[src/rtl/display_scan_ctrl.sv]
// Converts a 16-bit binary value to four BCD digits (sequential double-dabble) and
// time-multiplexes them onto a shared 7-segment decoder. Optional macro: DISP_LZB_EN.
module display_scan_ctrl #(
    parameter int SCAN_DIV = 50000
) (
    input  logic        clock,
    input  logic        reset,
    input  logic [15:0] value,
    input  logic        load,
    output logic        busy,
    output logic        done,
    output logic [3:0]  digit_code,
    output logic [3:0]  digit_sel,
    output logic [1:0]  state_dbg
);

    // Handshake: load is accepted on a rising edge only while busy=0; a load seen
    // while busy=1 (including the COMMIT cycle) is dropped, never queued. done
    // pulses for exactly one cycle, in the cycle the new digits become visible.

    localparam int PW = (SCAN_DIV > 1) ? $clog2(SCAN_DIV) : 1;

    typedef enum logic [1:0] {
        IDLE   = 2'd0,
        CONV   = 2'd1,
        COMMIT = 2'd2
    } state_t;

    state_t            state, state_nx;
    logic [15:0]       bin_q, bin_nx;
    logic [15:0]       bcd_q, bcd_nx;
    logic [15:0]       bcd_adj;
    logic [3:0]        bit_cnt, bit_cnt_nx;
    logic              ovf_q, ovf_nx;
    logic [3:0][3:0]   disp_q, disp_nx;
    logic              done_q, done_nx;
    logic [PW-1:0]     presc;
    logic [1:0]        idx;

    function automatic logic [15:0] dabble_adjust(input logic [15:0] b);
        logic [15:0] r;
        r = b;
        for (int i = 0; i < 4; i++) begin
            if (b[i*4 +: 4] >= 4'd5)
                r[i*4 +: 4] = b[i*4 +: 4] + 4'd3;
        end
        return r;
    endfunction

    function automatic logic [15:0] commit_digits(input logic [15:0] b, input logic ovf);
        logic [15:0] r;
        r = b;
        if (ovf) begin
            r = 16'hEEEE;
        end
`ifdef DISP_LZB_EN
        else begin
            // Blank zeros above the highest nonzero digit; units always shown.
            logic lead;
            lead = 1'b1;
            for (int i = 3; i >= 1; i--) begin
                if (lead && (r[i*4 +: 4] == 4'd0))
                    r[i*4 +: 4] = 4'hF;
                else
                    lead = 1'b0;
            end
        end
`endif
        return r;
    endfunction

    always_comb begin
        state_nx   = state;
        bin_nx     = bin_q;
        bcd_nx     = bcd_q;
        bit_cnt_nx = bit_cnt;
        ovf_nx     = ovf_q;
        disp_nx    = disp_q;
        done_nx    = 1'b0;
        bcd_adj    = dabble_adjust(bcd_q);
        case (state)
            IDLE: begin
                if (load) begin
                    bin_nx     = value;
                    bcd_nx     = 16'd0;
                    bit_cnt_nx = 4'd0;
                    ovf_nx     = (value > 16'd9999);
                    state_nx   = CONV;
                end
            end
            CONV: begin
                {bcd_nx, bin_nx} = {bcd_adj[14:0], bin_q, 1'b0};
                bit_cnt_nx       = bit_cnt + 4'd1;
                if (bit_cnt == 4'd15)
                    state_nx = COMMIT;
            end
            COMMIT: begin
                disp_nx  = commit_digits(bcd_q, ovf_q);
                done_nx  = 1'b1;
                state_nx = IDLE;
            end
            default: state_nx = IDLE;
        endcase
    end

    always_ff @(posedge clock or negedge reset) begin
        if (!reset) begin
            state   <= IDLE;
            bin_q   <= 16'd0;
            bcd_q   <= 16'd0;
            bit_cnt <= 4'd0;
            ovf_q   <= 1'b0;
            disp_q  <= {4{4'hF}};
            done_q  <= 1'b0;
        end else begin
            state   <= state_nx;
            bin_q   <= bin_nx;
            bcd_q   <= bcd_nx;
            bit_cnt <= bit_cnt_nx;
            ovf_q   <= ovf_nx;
            disp_q  <= disp_nx;
            done_q  <= done_nx;
        end
    end

    // Scanner is free-running; a commit never resets its phase.
    always_ff @(posedge clock or negedge reset) begin
        if (!reset) begin
            presc <= '0;
            idx   <= 2'd0;
        end else if (presc == PW'(SCAN_DIV - 1)) begin
            presc <= '0;
            idx   <= idx + 2'd1;
        end else begin
            presc <= presc + 1'b1;
        end
    end

    assign digit_code = disp_q[idx];
    assign digit_sel  = ~(4'b0001 << idx);
    assign busy       = (state != IDLE);
    assign done       = done_q;
    assign state_dbg  = state;

endmodule
[config.mk]
export PLATFORM = ihp-sg13g2
export DESIGN_NAME = display_scan_ctrl
export DESIGN_NICKNAME = d
export VERILOG_FILES = /design/src/rtl/display_scan_ctrl.sv
export SDC_FILE = /design/constraint.sdc
export NUM_CORES = 1
export LEC_CHECK = 0
export BUFFER_PORTS_ARGS = -buffer_cell sg13g2_buf_4
export CAP_MARGIN = 20
export CORE_UTILIZATION = 60
export CTS_CLUSTER_SIZE = 5
export DETAILED_ROUTE_END_ITERATION = 7
export PLACE_DENSITY = 0.83
export REMOVE_ABC_BUFFERS = 1
export SYNTH_ARGS = -nofsm -noshare
export SYNTH_HDL_FRONTEND = slang
export SYNTH_SLANG_ARGS = --single-unit
[constraint.sdc]
create_clock -name clock -period 1.58 [get_ports clock]
set_input_delay 0.316 -clock clock [delete_from_list [all_inputs] [get_ports clock]]
set_output_delay 0.316 -clock clock [all_outputs]
set_load 0.005 [all_outputs]
==> summary.md, run 1 <==
| Metric | Value |
|---|---|
| Outcome | `complete, but fails checks` |
| Failing checks | `max-fanout violations` |
| Seq/Total Area, Yosys | `55.0%` |
| Final core occ | `71.4%` |
| Layout cell share with drive strength beyond 1 | `11.9%` |
| Syn Inst Count | `376` |
| Die height | `140 um` |
| CTS Root Cell | `buf_4` |
| H-tree depth | `4` |
| Headroom to the max-slew limit | `89.7%` |
| Critical path cell sequence | `mux4_1 > inv_1 > buf_4` |
| Yosys reg bits | `74` |
| Starting Density | `62.0%` |
| TritonCTS clock tree | `built` |
| Pwr dens | `742 mW/mm2` |
| Routability cong. | `0.519` |
| Max cap viols | `0` |
| # hold bufs at CTS | `0` |
| Max Buffers Root-to-Sink | `2` |
| Syn-to-layout area delta | `15.2%` |
| LEAKAGE | `238 nW` |
| Area of the multi-input gates | `0.00265 mm2` |
| Hold Path Class | `in2reg` |
| Filler cells | `484` |
| Max FO, Critical Path | `7` |
| Routed vias | `2852` |
| F_max | `713 MHz` |
| Drt pass-1 iters | `4` |
| Tap Cells | `0` |
| CTS clk-pin slew, worst paths | `0.03 ns` |
| CP endpoint kind | `primary output` |
| Count of cell types in the netlist | `29` |
| Post-CTS resize count | `0` |
| Antenna violations before repair | `0` |
| Avg Cell Area, Syn | `17.5 um2` |
| WL per Instance | `22.7 um` |
| Clock Latency Late Sink | `0.33 ns` |
| FP Rows | `27` |
| RSZ-0062 raised after global routing | `no` |
| Worst-Margin Slew | `0.259 ns` |
| Final setup TNS | `0 ns` |
| CTS Buf Count | `17` |
| CP Data Required Time | `1.26 ns` |
| WP depth | `3` |
| CP startpoint | `idx[0]` |
| Diode count | `0` |
| Number of DRC markers in iteration 0 | `157` |
| Buffers on Ports | `30` |
| Worst R2R End | `bcd_q[9]` |
| Setup Fix Bufs, Post-CTS | `0` |
| Maximum vdd ir drop | `0.00490 V` |
| Grt ovf | `0` |
| WL final | `10300 um` |
| Reg2reg setup slack | `0.39 ns` |
| Reg2reg start | `state_dbg[1]` |
| Worst Skew | `0.00435 ns` |
| Delay-heaviest family, CP | `flip-flops` |
| Final setup fails | `0` |
| Ys Warns | `1` |
| Global-route wire length before repair | `17300 um` |
| Vias per cell | `6.30` |
| Critical path class | `reg2out` |
| Number of global-route vias before repair | `2908` |
| Fin. Hold Viols | `0` |
| Tot GR Track Use | `7.75%` |
| Slowest CP cell | `dfrbpq_1` |
| Die X | `140 um` |
| Final nets | `468` |
| CP arrival | `1.09 ns` |
| IO Pins | `31` |
| FF+latch area | `0.00363 mm2` |
| CP peak stage delay | `0.34 ns` |
| Synthesized cell area | `0.00659 mm2` |
| Sinks on Clock Net | `74` |
| R2r worst-path depth | `6` |
| Tcrit/Tclk final | `88.8%` |
| Die Area | `0.0195 mm2` |
| Buf/Inv on CP | `2` |
| Fin crit period | `1.40 ns` |
| Number of nets still failing antenna checks after routing | `0` |
| Largest net degree at the start of global routing | `17` |
| Worst setup path end | `digit_code[0]` |
| Max-fanout violation count | `1` |
| Residual DRC | `0` |
| Critical Path Source Type | `flop` |
| Max-slew violations | `0` |
| Core Region | `0.0106 mm2` |
| Post-DP HPWL | `7670 um` |
state kept, by name, indices dropped and copies added (netlist names):
| signal | count |
|---|---|
| ovf_q | 1 |
| presc | 16 |
| done | 1 |
| bit_cnt | 4 |
| bcd_q | 16 |
| disp_q | 16 |
| bin_q | 16 |
| state_dbg | 2 |
| idx | 2 |
tightest hold or removal path, stage by stage:
cell     delay, ns
buf_4         0.06
nand2_1       0.04
a22oi_1       0.04
area by class of cell:
cell class	count	share of cell area (%)
inverter	22	1.58
timing repair buffer	75	10.1
clock inverter	6	0.430
multi-input combinational	259	34.9
clock buffer	17	5.16
sequential	74	47.8
kinds of logic (layout without fill, tap and decap cells):
kind of cell	Yosys count	count (layout)	share of synthesized area (%)
buf+inv	43	120	4.74
flops	74	74	55.0
simple gates	140	140	18.6
xor+xnor	19	19	4.19
mux	8	8	3.42
compound gates	92	92	14.0
synth_stat cells (all sizes together):
master	count	share of area (%)
dfrbpq	74	55
o21ai	36	5.0
nand2	35	3.9
a21oi	25	3.4
nor2	25	2.8
inv	22	1.8
nor3	22	3.1
buf	21	2.9
a21o	19	3.7
and2	17	2.3
xnor2	15	3.3
a22oi	12	2.0
nand3	10	1.4
nand2b	7	0.96
nor4	6	1.3
or2	6	0.83
nor2b	5	0.74
mux2	4	1.1
mux4	4	2.3
nand4	4	0.66
xor2	4	0.88
and3	1	0.19
and4	1	0.22
nand3b	1	0.19
stage by stage:
stage	std cells	hold WS [ns]	total power, mW	cell area (um2)	setup WS, ns
final	453	0.165	5.63	7590	0.178
after global routing	453	0.141	5.90	7590	0.103
after CTS	453	0.160	5.65	7590	0.157
after detailed placement	430	0.278	4.38	7160	0.392
after global placement	430	0.273	4.32	7160	0.419
after floorplan	355	0.262	4.01	6400	0.281
layout by cell type, fill, tap and decap left out, drive strengths merged, types with 5 or more instances in the layout:
master,instances
buf,92
dfrbpq,74
o21ai,36
nand2,35
inv,28
nor2,25
a21oi,25
nor3,22
a21o,19
and2,17
xnor2,15
a22oi,12
nand3,10
nand2b,7
or2,6
nor4,6
nor2b,5
worst min-delay path by stage:
| stage | start | to | depth (start not counted) |
|---|---|---|---|
| 6_report | value[13] | ovf_q | 3 |
| 5_1_grt | value[13] | ovf_q | 3 |
| 4_1_cts | value[13] | ovf_q | 3 |
| 3_5_place_dp | bin_q[10] | bin_q[10] | 2 |
| 3_3_place_gp | bin_q[14] | bin_q[14] | 2 |
| 2_1_floorplan | bin_q[10] | bin_q[10] | 2 |
per-layer routing:
metal | vias to the layer above | wire length, um | track usage [%]
Metal4 | 3 | 447 | 0.119
Metal5 | - | 25 | 0
Metal3 | 84 | 4550 | 12.4
Metal2 | 1252 | 5240 | 19.3
Metal1 | 1513 | - | -
power breakdown:
| part | total [mW] | internal [mW] | switching (mW) |
|---|---|---|---|
| Clock | 1.26 | 0.773 | 0.484 |
| Sequential | 3.39 | 3.12 | 0.275 |
| Combinational | 0.980 | 0.476 | 0.504 |
(Power assumes the default switching activity.)
==> inputs of run 2 (changes only) <==
- CORE_UTILIZATION: 60 -> 59
- PLACE_DENSITY: 0.83 -> 0.82
- TNS_END_PERCENT: not set -> 1
- clock period: 1.58 -> 1.4 ns (I/O delays scaled with it)
==> run 2 against run 1 <==
The flow still finishes with violations (max-fanout violations). Die area rose by 1.3%. Wire length rose by 2.6%. Clock skew fell by 0.00054 ns. Sequential cell count did not move. Critical path type unchanged. Largest cell class unchanged. Largest power group unchanged.
==> summary.md, run 2 (synthesized netlist as in run 1, its figures left out) <==
| Metric | Value |
|---|---|
| Outcome | `complete, but fails checks` |
| Failing checks | `max-fanout violations` |
| Grt ovf | `0` |
| CP arrival | `1.01 ns` |
| CTS Root Cell | `buf_4` |
| Worst Skew | `0.00381 ns` |
| CTS clk-pin slew, worst paths | `0.03 ns` |
| Global-route wire length before repair | `17500 um` |
| DP Cell Count | `434` |
| Largest net degree at the start of global routing | `17` |
| Starting Density | `61.4%` |
| Final setup TNS | `0 ns` |
| Worst-Margin Slew | `0.220 ns` |
| Core Region | `0.0107 mm2` |
| GR Util Metal2 | `20.1%` |
| Die X | `141 um` |
| RSZ-0062 raised after global routing | `no` |
| Number of nets still failing antenna checks after routing | `0` |
| CP startpoint | `idx[1]` |
| Place WS | `0.257 ns` |
| Die Area | `0.0198 mm2` |
| Number of DRC markers in iteration 0 | `172` |
| Routability cong. | `0.496` |
| Maximum vdd ir drop | `0.00581 V` |
| Tap Cells | `0` |
| Vias per cell | `6.27` |
| CTS Buf Count | `17` |
| Commonest non-fill, non-tap cell in the layout | `dfrbpq_1` |
| Clock Latency Late Sink | `0.33 ns` |
| Reg2reg setup slack | `0.27 ns` |
| Max-slew violations | `0` |
| Post-DP HPWL | `7890 um` |
| Gr busiest metal | `Metal2` |
| GR Layer Usage Metal3 | `12.2%` |
| WL per Instance | `23.0 um` |
| Placed inst area | `0.00719 mm2` |
| Fin crit period | `1.29 ns` |
| Diode count | `0` |
| Most frequent cells in the layout | `73 x dfrbpq_1, 45 x buf_1, 36 x o21ai_1, 35 x nand2_1, 31 x buf_4` |
| CP endpoint kind | `primary output` |
| Pwr dens | `835 mW/mm2` |
| Max cap viols | `0` |
| Residual DRC | `0` |
| WL final | `10500 um` |
| Filler cells | `504` |
| Max Buffers Root-to-Sink | `2` |
| Critical path cell sequence | `buf_1 > mux4_1 > inv_1 > buf_4` |
| CP Data Required Time | `1.12 ns` |
| Reg2reg start | `presc[2]` |
| TritonCTS clock tree | `built` |
| Drt pass-1 iters | `4` |
| Critical path class | `reg2out` |
| F_max | `774 MHz` |
| Buffers on Ports | `30` |
| Critical Path Source Type | `flop` |
| H-tree depth | `4` |
| Max-fanout violation count | `1` |
| Final worst slack | `0.109 ns` |
| Routed vias | `2864` |
| Slowest CP cell | `dfrbpq_1` |
| Post-CTS resize count | `0` |
| Layout cell share with drive strength beyond 1 | `12.3%` |
| Fin. Hold Viols | `0` |
| LEAKAGE | `239 nW` |
| Number of global-route vias before repair | `2888` |
| Critical hold path startpoint | `value[13]` |
| IO Pins | `31` |
| Sinks on Clock Net | `74` |
| Design area | `0.00762 mm2` |
| Max FO, Critical Path | `7` |
| Antenna violations before repair | `0` |
| CP peak stage delay | `0.25 ns` |
| Syn-to-layout area delta | `15.7%` |
| # hold bufs at CTS | `0` |
| Tcrit/Tclk final | `92.2%` |
| Final Non-Filler Cells | `457` |
| Tot GR Track Use | `7.84%` |
| Metal4 Resource Use GR | `0%` |
| Setup Fix Bufs, Post-CTS | `0` |
| Headroom to the max-slew limit | `91.2%` |
| Final setup fails | `0` |
| FP Rows | `27` |
| Hold Path Class | `in2reg` |
| Final nets | `472` |
| Die height | `141 um` |
run 2: routing by layer:
layer	vias up	routed length (um)
Metal3	76	4750
Metal2	1273	5430
Metal4	0	353
Metal1	1515	-
Metal5	-	0
run 2: metrics by stage:
| stage | power, mW | utilization (%) | hold slack (ns) |
|---|---|---|---|
| finish | 6.37 | 71.0 | 0.120 |
| global route | 6.68 | 71.0 | 0.117 |
| CTS | 6.39 | 71.0 | 0.113 |
| detailed placement | 4.97 | 67.1 | 0.277 |
| global placement | 4.89 | 67.1 | 0.271 |
| floorplan | 4.53 | - | 0.262 |
run 2: final cells by class:
cell class | instances | area [um2] | area share, %
flip-flops and latches | 74 | 3630 | 47.6
multi-input cells | 259 | 2650 | 34.8
repair buffers | 79 | 798 | 10.5
clock buffers | 17 | 392 | 5.14
inverters | 22 | 120 | 1.57
clock inverters | 6 | 32.7 | 0.429
run 2: power breakdown:
group	total (mW)	internal, mW	switching (mW)
sequential	3.83	3.52	0.311
clock	1.42	0.873	0.543
combinational	1.12	0.546	0.572
total	6.37	4.94	1.43
run 2: final timing paths:
| kind | depth (start not counted) | end |
|---|---|---|
| setup / recovery | 4 | digit_code[2] |
| hold / removal | 3 | ovf_q |
| setup reg to reg | 5 | idx[1] |
| hold reg to reg | 2 | bin_q[13] |
| max in group asynchronous | 3 | presc[15] |
| min in group asynchronous | 2 | bcd_q[11] |
run 2: worst max-delay path, delay by kind of cell, from the launching register on:
| kind | cells | cell delay [ns] |
|---|---|---|
| buffers and inverters | 3 | 0.27 |
| DFF | 1 | 0.25 |
| muxes | 1 | 0.15 |
==> inputs of run 3 (changes only) <==
- ABC_AREA: not set -> 1
- HOLD_SLACK_MARGIN: not set -> 0.05
- SETUP_SLACK_MARGIN: not set -> 0.1
==> run 3 against run 2 <==
The run still ends with max-fanout violations unresolved. Sequential share of layout area increased by 0.86 points. Setup slack about the same. Clock skew increased by 0.0013 ns. Hold slack improved by 0.011 ns. Global-route usage increased by 0.20 points. Count of clock-buffer cells in the layout unchanged. Combinational power increased by 31%. Highest routed layer unchanged. Critical path type is now reg2reg. Sequential cell count unchanged. Die area decreased by 2.8%. Via count increased by 3.9%.
==> summary.md, run 3 <==
| Metric | Value |
|---|---|
| Die Area | `0.0192 mm2` |
| Max Buffers Root-to-Sink | `2` |
| Count of cell types in the netlist | `22` |
| Starting Density | `60.3%` |
| Tcrit/Tclk final | `92.3%` |
| Sinks on Clock Net | `74` |
| Core Region | `0.0105 mm2` |
| CTS Buf Count | `17` |
| Die height | `139 um` |
| Clock Latency Late Sink | `0.34 ns` |
| Diode count | `0` |
| Sw frac | `24.6%` |
| WL per Instance | `22.0 um` |
| Syn Inst Count | `406` |
| TritonCTS clock tree | `built` |
| Largest net degree at the start of global routing | `17` |
| Outcome | `complete, but fails checks` |
| Pwr dens | `911 mW/mm2` |
| Pint | `5.15 mW` |
| Residual DRC | `0` |
| Buffers on Ports | `30` |
| CP Data Required Time | `1.62 ns` |
| Global-route wire length before repair | `17500 um` |
| Max-fanout violation count | `1` |
| Max FO, Critical Path | `4` |
| Most frequent cells after synthesis | `76 x inv_1, 74 x dfrbpq_1, 66 x o21ai_1` |
| Headroom to the max-slew limit | `86.8%` |
| Most frequent cells in the layout | `79 x inv_1, 70 x dfrbpq_1, 66 x o21ai_1, 57 x nand2_1, 42 x buf_1` |
| Flop pwr share | `57.7%` |
| Avg Cell Area, Syn | `15.6 um2` |
| CTS clk-pin slew, worst paths | `0.03 ns` |
| Largest cells by area after synthesis | `dfrbpq_1 57%, o21ai_1 9.4%, inv_1 6.5%` |
| Fin crit period | `1.29 ns` |
| Synthesized cell area | `0.00635 mm2` |
| Layout cell share with drive strength beyond 1 | `14.0%` |
| Commonest non-fill, non-tap cell in the layout | `inv_1` |
| Final core occ | `71.2%` |
| Final setup TNS | `0 ns` |
| # hold bufs at CTS | `0` |
| Tap Cells | `0` |
| Vias per cell | `6.05` |
| Area leader, netlist | `dfrbpq_1` |
| Maximum vdd ir drop | `0.0122 V` |
| Fin. Hold Viols | `0` |
| Switch Pwr | `1.68 mW` |
| H-tree depth | `4` |
| Number of DRC markers in iteration 0 | `217` |
| Top FF cell, synth | `dfrbpq_1` |
| Antenna violations before repair | `0` |
| Failing checks | `max-fanout violations` |
| Post-synth top area share | `57.1%` |
| Clock power share | `20.8%` |
| Grt ovf | `0` |
| CP endpoint kind | `flop` |
| WL final | `10800 um` |
| LEAKAGE | `234 nW` |
| Ys Warns | `1` |
| Yosys reg bits | `74` |
| Critical path class | `reg2reg` |
| IO Pins | `31` |
| RSZ-0062 raised after global routing | `yes` |
| Routability cong. | `0.514` |
| Tot GR Track Use | `8.04%` |
| Drt pass-1 iters | `4` |
| Max cap viols | `0` |
| FP Rows | `27` |
| Most common cell in the synthesized netlist | `inv_1` |
| Syn-to-layout area delta | `18.1%` |
| Number of global-route vias before repair | `3001` |
| Final nets | `507` |
| Critical Path Source Type | `flop` |
| Combinational share of power | `21.5%` |
| Number of nets still failing antenna checks after routing | `0` |
| Hold Path Class | `in2reg` |
| F_max | `774 MHz` |
| Seq/Total Area, Yosys | `57.1%` |
| Max-slew violations | `0` |
| CP arrival | `1.51 ns` |
| Routed vias | `2976` |
| Final setup fails | `0` |
| Filler cells | `503` |
| Post-DP HPWL | `8030 um` |
| Die X | `139 um` |
| Worst-Margin Slew | `0.331 ns` |
| Worst Skew | `0.00507 ns` |
| CTS Root Cell | `buf_4` |
run 3: layout make-up:
type	instances	area [um2]	area share (%)
Clock buffer	17	392	5.23
Clock inverter	6	32.7	0.436
Inverter	76	419	5.59
Multi-Input combinational cell	243	2230	29.7
Sequential cell	74	3630	48.5
Timing Repair Buffer	76	791	10.6
run 3: critical path: stages, from the launching register on:
cell and delay (ns):
dfrbpq_2 0.19, nand2_2 0.07, nor3_2 0.11, nand4_1 0.15
nor3_2 0.13, nand3_1 0.13, nor3_2 0.17, nand2_2 0.09
nand2_2 0.04, nor2b_2 0.09
run 3: power by group through the flow:
stage               registers, mW  clock network [mW]  logic (mW)
floorplan                    3.89                   0       0.976
global placement             3.94                   0        1.36
detailed placement           3.96                   0        1.45
CTS                          3.93                1.44        1.46
global route                 3.97                1.54        1.67
finish                       3.94                1.42        1.47
run 3: cells by family (layout without fill, tap and decap cells):
group                  Yosys count  after routing  synth area share, %
flip-flops                      74             74                 57.1
AO/OA/AOI/OAI                   99             99                 14.9
XOR/XNOR                        11             11                 2.52
buffers and inverters           89            175                 8.01
AND/OR/NAND/NOR                133            133                 17.5
run 3: path summary, 6_finish.rpt:
path	slack, ns	depth (start not counted)	start	endpoint
min	0.13	3	value[0]	bin_q[0]
max	0.11	9	presc[0]	presc[15]
min in group asynchronous	0.15	1	reset	bit_cnt[1]
max in group asynchronous	0.80	3	reset	disp_q[9]
min reg2reg	0.28	2	bit_cnt[2]	bit_cnt[2]
max reg2reg	0.11	9	presc[0]	presc[15]
run 3: repair_timing:
| action | in CTS | in global routing |
|---|---|---|
| cloned | 0 | 0 |
| resized for setup | 2 | 12 |
| endpoints found under the setup margin | 4 | 14 |
| setup buffers | 0 | 7 |
| hold endpoints to repair | 0 | 0 |
| pin swaps | 0 | 14 |
run 3: stage by stage:
stage               hold slack, ns  area [um2]  power, mW  std cells  setup slack, ns
detailed placement           0.271        6970       5.41        462            0.162
global placement             0.270        6970       5.30        462            0.214
finish                       0.131        7500       6.83        492            0.108
CTS                          0.123        7410       6.83        485            0.103
floorplan                    0.258        6250       4.87        393           -0.751
global route                 0.111        7500       7.18        492          -0.0171
run 3: layer usage:
layer   part of all wire [%]  wire [um]  track usage, %
Metal5                     0          0               0
Metal4                   3.8        408           0.316
Metal3                    44       4750            12.4
Metal2                    52       5670            20.6
